$ cat src/rtl/bec_io_loader.sv
// bec_io_loader: host-side sequencer for the binary-Edwards-curve scalar-multiply core.
// Takes the key plus six 163-bit operands as 32-bit words, downloads them into
// the core, feeds key bits MSB first during the ladder, then streams back the
// two result coordinates as 32-bit words.
module bec_io_loader (
  input  logic         clk,
  input  logic         rst_n,
  input  logic         in_valid,
  output logic         in_ready,
  input  logic [31:0]  in_data,
  output logic         out_valid,
  input  logic         out_ready,
  output logic [31:0]  out_data,
  output logic         busy,
  output logic         bec_load_data,
  output logic [2:0]   bec_load_status,
  output logic [162:0] bec_data_in,
  output logic         bec_trigLoad,
  output logic         bec_enable,
  output logic         bec_ki,
  input  logic         bec_next_key,
  input  logic [3:0]   bec_status,
  input  logic         bec_done,
  input  logic [162:0] bec_data_out
);

  typedef enum logic [3:0] {
    S_IDLE  = 4'd0,
    S_KEY   = 4'd1,
    S_REQ   = 4'd2,
    S_OPND  = 4'd3,
    S_PUSH  = 4'd4,
    S_ALIGN = 4'd5,
    S_RUN   = 4'd6,
    S_RDA   = 4'd7,
    S_RDB   = 4'd8,
    S_OUTB  = 4'd9
  } state_t;

  state_t         state_r;
  logic [162:0]   key_r;
  logic [162:0]   asm_r;
  logic [162:0]   out_sr_r;
  logic [2:0]     idx_r;
  logic [2:0]     dl_cnt_r;
  logic [2:0]     wcnt_r;
  logic [2:0]     ocnt_r;
  logic [7:0]     bit_idx_r;
  logic           in_ready_r;
  logic           out_valid_r;
  logic [31:0]    out_data_r;
  logic           busy_r;
  logic           load_data_r;
  logic [2:0]     load_status_r;
  logic           trig_r;
  logic           enable_r;
  logic           ki_r;

  logic           in_acc_s;
  logic           out_acc_s;
  logic [2:0]     dl_nxt_s;
  logic           unused_status_s;

  // Merge one 32-bit host word into its slot of a 163-bit value; word 5 keeps only bits [2:0].
  function automatic logic [162:0] put_word(input logic [162:0] cur,
                                            input logic [2:0]   sel,
                                            input logic [31:0]  w);
    logic [162:0] r;
    r = cur;
    case (sel)
      3'd0:    r[31:0]    = w;
      3'd1:    r[63:32]   = w;
      3'd2:    r[95:64]   = w;
      3'd3:    r[127:96]  = w;
      3'd4:    r[159:128] = w;
      3'd5:    r[162:160] = w[2:0];
      default: r = cur;
    endcase
    return r;
  endfunction

  // Modulo-7 increment used to track the core's download-phase iteration counter.
  function automatic logic [2:0] mod7_inc(input logic [2:0] v);
    logic [2:0] r;
    if (v == 3'd6) begin
      r = 3'd0;
    end else begin
      r = v + 3'd1;
    end
    return r;
  endfunction

  assign in_acc_s        = in_valid & in_ready_r;
  assign out_acc_s       = out_valid_r & out_ready;
  // idle / proc / upload flags are not needed: bec_done carries the upload state.
  assign unused_status_s = ^{bec_status[3], bec_status[1:0]};

  // Next value of the download-cycle counter: advances on every cycle the core reports download.
  always_comb begin
    dl_nxt_s = dl_cnt_r;
    if (bec_status[2]) begin
      dl_nxt_s = mod7_inc(dl_cnt_r);
    end else begin
      dl_nxt_s = dl_cnt_r;
    end
  end

  // Main sequencer: word collection, core download, key serving and readback.
  always_ff @(posedge clk or negedge rst_n) begin
    if (!rst_n) begin
      state_r       <= S_IDLE;
      key_r         <= 163'd0;
      asm_r         <= 163'd0;
      out_sr_r      <= 163'd0;
      idx_r         <= 3'd0;
      dl_cnt_r      <= 3'd0;
      wcnt_r        <= 3'd0;
      ocnt_r        <= 3'd0;
      bit_idx_r     <= 8'd162;
      in_ready_r    <= 1'b0;
      out_valid_r   <= 1'b0;
      out_data_r    <= 32'd0;
      busy_r        <= 1'b0;
      load_data_r   <= 1'b0;
      load_status_r <= 3'd0;
      trig_r        <= 1'b0;
      enable_r      <= 1'b0;
      ki_r          <= 1'b0;
    end else begin
      // While waiting for the core, hold the counter at 0 so the core's first
      // download cycle is counted as 0, exactly like the core's own counter.
      if (state_r == S_REQ) begin
        dl_cnt_r <= bec_status[2] ? 3'd1 : 3'd0;
      end else begin
        dl_cnt_r <= dl_nxt_s;
      end

      case (state_r)
        S_IDLE: begin
          in_ready_r <= 1'b1;
          if (in_acc_s) begin
            key_r   <= put_word(key_r, 3'd0, in_data);
            wcnt_r  <= 3'd1;
            busy_r  <= 1'b1;
            state_r <= S_KEY;
          end
        end

        S_KEY: begin
          if (in_acc_s) begin
            key_r <= put_word(key_r, wcnt_r, in_data);
            if (wcnt_r == 3'd5) begin
              wcnt_r      <= 3'd0;
              bit_idx_r   <= 8'd162;
              ki_r        <= in_data[2];   // key bit 162 lives in bit 2 of word 5
              in_ready_r  <= 1'b0;
              load_data_r <= 1'b1;
              state_r     <= S_REQ;
            end else begin
              wcnt_r <= wcnt_r + 3'd1;
            end
          end
        end

        S_REQ: begin
          if (bec_status[2]) begin
            load_data_r <= 1'b0;
            idx_r       <= 3'd0;
            in_ready_r  <= 1'b1;
            state_r     <= S_OPND;
          end
        end

        S_OPND: begin
          if (in_acc_s) begin
            asm_r <= put_word(asm_r, wcnt_r, in_data);
            if (wcnt_r == 3'd5) begin
              wcnt_r        <= 3'd0;
              in_ready_r    <= 1'b0;
              trig_r        <= 1'b1;
              load_status_r <= idx_r;
              state_r       <= S_PUSH;
            end else begin
              wcnt_r <= wcnt_r + 3'd1;
            end
          end
        end

        S_PUSH: begin
          trig_r        <= 1'b0;
          load_status_r <= 3'd0;
          idx_r         <= idx_r + 3'd1;
          if (idx_r == 3'd5) begin
            // Enable may already be due in the very next cycle.
            enable_r <= (dl_nxt_s == 3'd6);
            state_r  <= S_ALIGN;
          end else begin
            in_ready_r <= 1'b1;
            state_r    <= S_OPND;
          end
        end

        S_ALIGN: begin
          // Enable only while the core's counter reads 6 so it wraps to 0 entering processing.
          if (enable_r) begin
            enable_r <= 1'b0;
            state_r  <= S_RUN;
          end else begin
            enable_r <= (dl_nxt_s == 3'd6);
          end
        end

        S_RUN: begin
          if (bec_next_key && (bit_idx_r != 8'd0)) begin
            bit_idx_r <= bit_idx_r - 8'd1;
            ki_r      <= key_r[bit_idx_r - 8'd1];
          end
          if (bec_done) begin
            state_r <= S_RDA;
          end
        end

        S_RDA: begin
          if (!out_valid_r) begin
            out_data_r  <= bec_data_out[31:0];
            out_sr_r    <= {32'd0, bec_data_out[162:32]};
            out_valid_r <= 1'b1;
            ocnt_r      <= 3'd0;
          end else if (out_acc_s) begin
            if (ocnt_r == 3'd5) begin
              out_valid_r   <= 1'b0;
              load_status_r <= 3'd1;
              state_r       <= S_RDB;
            end else begin
              ocnt_r     <= ocnt_r + 3'd1;
              out_data_r <= out_sr_r[31:0];
              out_sr_r   <= {32'd0, out_sr_r[162:32]};
            end
          end
        end

        S_RDB: begin
          // Selecting coordinate B also tells the core to drop back to idle.
          out_data_r    <= bec_data_out[31:0];
          out_sr_r      <= {32'd0, bec_data_out[162:32]};
          out_valid_r   <= 1'b1;
          ocnt_r        <= 3'd0;
          load_status_r <= 3'd0;
          state_r       <= S_OUTB;
        end

        S_OUTB: begin
          if (out_acc_s) begin
            if (ocnt_r == 3'd5) begin
              out_valid_r <= 1'b0;
              busy_r      <= 1'b0;
              in_ready_r  <= 1'b1;
              state_r     <= S_IDLE;
            end else begin
              ocnt_r     <= ocnt_r + 3'd1;
              out_data_r <= out_sr_r[31:0];
              out_sr_r   <= {32'd0, out_sr_r[162:32]};
            end
          end
        end

        default: begin
          state_r       <= S_IDLE;
          in_ready_r    <= 1'b0;
          out_valid_r   <= 1'b0;
          busy_r        <= 1'b0;
          load_data_r   <= 1'b0;
          load_status_r <= 3'd0;
          trig_r        <= 1'b0;
          enable_r      <= 1'b0;
        end
      endcase
    end
  end

  assign in_ready        = in_ready_r;
  assign out_valid       = out_valid_r;
  assign out_data        = out_data_r;
  assign busy            = busy_r;
  assign bec_load_data   = load_data_r;
  assign bec_load_status = load_status_r;
  assign bec_data_in     = asm_r;
  assign bec_trigLoad    = trig_r;
  assign bec_enable      = enable_r;
  assign bec_ki          = ki_r;

endmodule

$ cat config.mk
export PLATFORM = asap7
export DESIGN_NAME = bec_io_loader
export DESIGN_NICKNAME = d
export VERILOG_FILES = /design/src/rtl/bec_io_loader.sv
export SDC_FILE = /design/constraint.sdc
export NUM_CORES = 1
export LEC_CHECK = 0
export ABC_AREA = 1
export BUFFER_PORTS_ARGS = -buffer_cell BUFx3_ASAP7_75t_R
export CAP_MARGIN = 20
export CORE_UTILIZATION = 50
export CORNER = BC
export DETAILED_ROUTE_END_ITERATION = 8
export PLACE_DENSITY = 0.72
export SLEW_MARGIN = 10
export SYNTH_ARGS = -nofsm -noshare
export SYNTH_HDL_FRONTEND = slang
export SYNTH_SLANG_ARGS = --single-unit
export TNS_END_PERCENT = 1
$ cat constraint.sdc
# times in ps, capacitances in fF
create_clock -name clk -period 280 [get_ports clk]
set_clock_uncertainty 20 [all_clocks]
set_input_delay 14 -clock clk [delete_from_list [all_inputs] [get_ports clk]]
set_output_delay 14 -clock clk [all_outputs]
set_load 2 [all_outputs]
Yosys cells after proc, flatten, opt, wreduce, memory -nomap -nowiden
Index checks and enable logic that the tools add are counted.
{ "totals": {"ff_bits": 555, "output_inout_bits": 205} }
{ "classes": {"addsub": 5, "order_cmp": 1, "n_eq_ne": 37, "muxes": 85, "bitwise_logic": 10, "n_reduce_logical": 40} }
{ "op_table": {"columns": ["operator", "count"], "rows": [
  ["$mux 163", 4],
  ["$pmux 163 s3", 1],
  ["$pmux 163 s2", 1],
  ["$mux 32", 9],
  ["$pmux 32 s3", 1],
  ["$mux 4", 13],
  ["$mux 3", 17],
  ["$pmux 4 s10", 1],
  ["$reduce_and 4->1", 9],
  ["$ne 2x2->1 const B", 17],
  ["$reduce_or 8->1", 4],
  ["$reduce_and 3->1", 9],
  ["$mux 8", 3],
  ["$mux 1", 22],
  ["$eq 3x3->1 const B", 6],
  ["$pmux 3 s3", 2],
  ["$eq 4x3->1 const B", 4],
  ["$pmux 8 s2", 1],
  ["$reduce_and 13->1", 1],
  ["$add 3x1->3 const B", 4],
  ["$pmux 3 s2", 2],
  ["$lt 8x9->1 const B", 1],
  ["$pmux 1 s3", 3],
  ["$bmux 1 s8", 1],
  ["other kinds (25)", 42]
]} }

Depth between registers and ports, before layout
{ "depth": {"depth_word": 6, "depth_mapped": 13} }

Worst setup path after synthesis
OpenSTA, ideal clock, no wires.
{ "synth_timing": {"kind": "register to register", "from": "register state_r[3]", "to": "register out_data_r[10] (netlist: out_data[10])", "setup_ps": 14.8, "arrival_time_ps": 221.5, "t_required_ps": 245.2, "setup_slack_ps": 23.7, "stages_incl_launch_ff": 10, "n_path_buf": 2, "period_less_slack_ps": 256.3, "path_cell_list": "DFFASRHQNx1 > INVx1 > NOR2x1 > AND2x2 > NOR2x1 > AO21x2 > BUFx3 > BUFx3 > AOI211x1 > AO21x1"} }
{ "synth_via": {"elab_chain_cells": 2, "elab_cells_between_ends": 5} }
{ "synth_rtl": {"columns": ["element", "line", "text"], "rows": [
  ["start, declared", "40", "state_t state_r;"],
  ["start signal, assigned", "111", "state_r <= S_IDLE;"],
  ["start signal, assigned", "145", "state_r <= S_KEY;"],
  ["start signal, assigned", "158", "state_r <= S_REQ;"],
  ["$eq 4x4->1 or $eq 4x3->1 (tied branches)", "138", "case (state_r)"],
  ["$pmux 32 s3 or $reduce_bool 3->1 (tied branches)", null, null],
  ["end signal, assigned", "225", "out_data_r <= bec_data_out[31:0];"],
  ["end signal, assigned", "236", "out_data_r <= out_sr_r[31:0];"],
  ["end signal, assigned", "244", "out_data_r <= bec_data_out[31:0];"],
  ["end, declared", "51", "logic [31:0] out_data_r;"]
]} }
Several ways; a longest one is shown, not always the timed one.
A chain may end at the register's enable or synchronous reset.

Worst setup path in the final report
{ "layout_timing": {"from": "register state_r[2]", "to": "register out_data_r[1] (netlist: out_data[1])"} }
The elaborated chain is that of the path after synthesis.

==> impl_results.md <==
* Detail-routed net length per standard cell at 2.449 um
* Placer Congestion at 0.5788
* Vias at approximately 37000
* Final Hold Viols at 0
* Vias per std cell at 6.984
* Synth area leader: DFFASRHQNx1
* Fin. max-slew vios at 0
* Non-Filler Instances at 5298
* Worst-path clk slew at around 16 ps
* Crit Path Class: reg2reg
* Worst-Margin Slew at roughly 250 ps
* Share of total power in combinational logic at 0.534
* Mapped Area at 411.2 um2
* GR Util M2 at 0.3077
* Htree depth at 1
* Flop2flop setup slack at -40 ps
* Pre-CTS WS at 5.034 ps
* Seq/Total Area, Yosys at 0.5116
* Ranking of synthesized cells by area: DFFASRHQNx1 (51%), NOR2x1 (11%), AO21x1 (11%), OA21x2 (5.0%), INVx1 (4.8%)
* Worst Hold Class: in2reg
* Die X at between 30 and 40 um
* Critical path arrival at 368 ps
* Crit end category: register
* Outcome: complete, but fails checks
* Net Sw Frac at 0.4097
* Num CTS Buffers at 31
* Worst vdd ir at around 13 mV
* Worst r2r dst: out_data[1]
* First-pass GRT wire length at 17.11 mm
* I/O Buffers at 406
* Largest net degree at the start of global routing at 66
* Starting DRC count in detailed routing at between 1000 and 1500
* Minimum clock period at between 300 and 400 ps
* Internal at 8757 uW
* Setup tns final at -659.8 ps
* Clk pwr share at 0.153
* Leakage power at 0.2900 uW
* Synthesis-to-layout area growth at 41.09%
* CTS Buffer Depth at 3
* Grt peak-use layer: M3
* F_max at 3121 MHz
* Die outline height at 30.68 um
* IO Pins at 410
* DRC viols at 0
* Post-synth top area share at 0.5116
* Startpoint Class: register
* Hold Path Origin: bec_data_out[30]
* YS warnings at 1
* Routed Antenna Nets at 0
* Vias in the first global route at 30918
* Clk sinks at 555
* Number of max-cap violations at 0
* M4 Resource Use GR at 0.02986
* R2R Path Start: state_r[2]
* Number of antenna diodes at 0
* RSZ-0062 raised after global routing: yes
* Die area at 941.1 um2
* Final global-route overflow total at 0
* Final WS setup at -40.44 ps
* Filler Cell Count at 3551
* Failing checks: setup timing
* Total GRT Usage at 0.1430
* PwrDens at around 26000 mW/mm2
* Sw Pwr at around 6100 uW
* DP HPWL at 7.106 mm
* Post-synthesis instance total at approximately 2900
* WHS Endpoint: out_data[30]
* Nets@finish at 5220
* Worst Path Max Fanout at 65
* Fin crit share at 1.144
* Placed cell count at 4039
* Clk root buf: BUFx8
* M3 track demand over resource at 0.3245
* Core Rows at 105
* Worst Path Required at 327 ps
* Worst skew pair latency at 80 ps
* CTS tree: done
* Fraction of layout cells with a size suffix above 1 at 0.4042
* Seq pwr share at 0.313
* Finish-stage setup viols at 26
* Overall routed net length at 12.97 mm
* FF-to-FF path depth at 8
* Yosys cell types at 42
* Seq cells post-synth at around 560
* Rel. slew slack at 0.2213
* Cell depth of the worst min-delay path at 9
* Initial Utilization at 0.5068
* Core box area at 811.4 um2
* Initial DRT Pass Iterations at 4
* Syn Area/Cell at 0.1428 um2
## placed cells by master (no fill, tap or decap), types with 11 or more instances in the layout
| cell | instances |
|---|---|
| AND2x2 | 12 |
| AND3x1 | 20 |
| AO21x1 | 501 |
| AO22x1 | 15 |
| AOI211x1 | 34 |
| AOI21x1 | 46 |
| AOI22x1 | 60 |
| BUFx16f | 28 |
| BUFx2 | 1196 |
| BUFx3 | 475 |
| BUFx6f | 51 |
| DFFASRHQNx1 | 555 |
| INVx1 | 453 |
| NAND2x1 | 54 |
| NAND2x2 | 11 |
| NOR2x1 | 517 |
| OA21x2 | 200 |
| OAI21x1 | 162 |
| TIEHIx1 | 555 |
## power by group through the flow
| stage | Combinational, uW | Clock [uW] | Sequential [uW] |
|---|---|---|---|
| after floorplan | 5770 | 0 | 4570 |
| after global placement | 7100 | 0 | 4660 |
| after detailed placement | 7130 | 0 | 4670 |
| after CTS | 7440 | 2250 | 4610 |
| after global routing | 8160 | 2340 | 4680 |
| final | 7920 | 2270 | 4650 |
## per-stage QoR
step           area (um2)    util  hold WS [ps]  power [uW]
2_1_floorplan       435.4       -        -31.79       10340
3_3_place_gp        478.3  0.5895        -3.237       11760
3_5_place_dp        478.3  0.5895        -4.030       11800
4_1_cts             550.9  0.6790        -41.39       14310
5_1_grt             580.2  0.7151       -0.2725       15180
6_report            580.2  0.7151         2.106       14830
## cell usage after synthesis
library cell,number
OR5x1,1
NOR2x2,3
INVx2,6
AO221x1,1
BUFx2,108
BUFx6f,2
OAI22x1,1
BUFx12f,1
OR4x1,4
AOI21x1,46
NAND2x1,55
AND2x4,1
AO21x1,501
XNOR2x2,1
TIEHIx1,1
OAI21x1,162
OR3x1,2
DFFASRHQNx1,555
INVx1,455
AND4x1,4
XOR2x2,4
AND2x2,13
NOR3x1,1
NAND2x2,10
OA22x2,1
AO32x1,2
INVx4,1
AO21x2,1
BUFx4f,10
AO22x1,15
OA211x2,1
INVx3,1
AND5x1,3
NAND3x1,9
OA21x2,200
AOI211x1,34
AND3x1,23
BUFx3,57
AND3x2,1
NOR2x1,521
AOI22x1,60
OR2x2,2
## kinds of logic after synthesis
family / Yosys count / synth area share
compound gates: 1025 / 0.2579
simple gates: 653 / 0.1433
buf+inv: 641 / 0.08510
flops: 555 / 0.5116
xor+xnor: 5 / 0.001950
other cells: 1 / 0.0001064
## registers in the layout, summed over array words and instances (netlist names)
name,count
ocnt_r,3
bec_ki,1
bec_data_in,163
out_sr_r,163
state_r,4
in_ready,1
key_r,163
bec_trigLoad,1
bec_load_status,3
out_valid,1
bec_enable,1
dl_cnt_r,3
wcnt_r,3
bec_load_data,1
out_data,32
idx_r,3
bit_idx_r,8
busy,1
## how the worst max path moves through the flow
stage                 startpoint             to  slack, ps  cells past startpoint
finish                state_r[2]    out_data[1]        -40                      8
global placement      state_r[0]  out_sr_r[123]          7                      9
global route          state_r[2]   out_data[26]        -28                      8
floorplan             state_r[3]   out_data[10]         24                      9
CTS                 bit_idx_r[0]         bec_ki        0.4                     12
detailed placement    state_r[0]  out_sr_r[123]          5                      9
## repair_timing
action / 4_1_cts / 5_1_grt
endpoints found under the setup margin: 6 / 210
hold buffers: 819 / 374
hold endpoints to repair: 1078 / 121
setup buffers: 0 / 13
pin swaps: 0 / 15
## critical path, stage by stage, from the launching register on
cell	delay, ps
DFFASRHQNx1	54
BUFx3	21
NOR2x1	11
AND2x4	19
NOR2x2	12
AO21x2	29
BUFx24	25
AOI211x1	38
AO21x1	20
## layer usage
metal  vias up  wire length, um
M6           4                1
M4         554             1624
M7           -                9
M5           6              678
M2       19964             3637
M3        3535             7022
M1       12938                -
## layout make-up
cell class / instances / area [um2] / share of cell area
flip-flops and latches: 555 / 210.4 / 0.3626
multi-input cells: 1683 / 166.3 / 0.2866
repair buffers: 1726 / 138.2 / 0.2383
tie cells: 555 / 24.28 / 0.04184
inverters: 463 / 20.50 / 0.03533
clock buffers: 41 / 10.91 / 0.01880
well taps: 263 / 7.669 / 0.01322
clock inverters: 12 / 1.925 / 0.003317
Power figures use the tool's default switching activity.
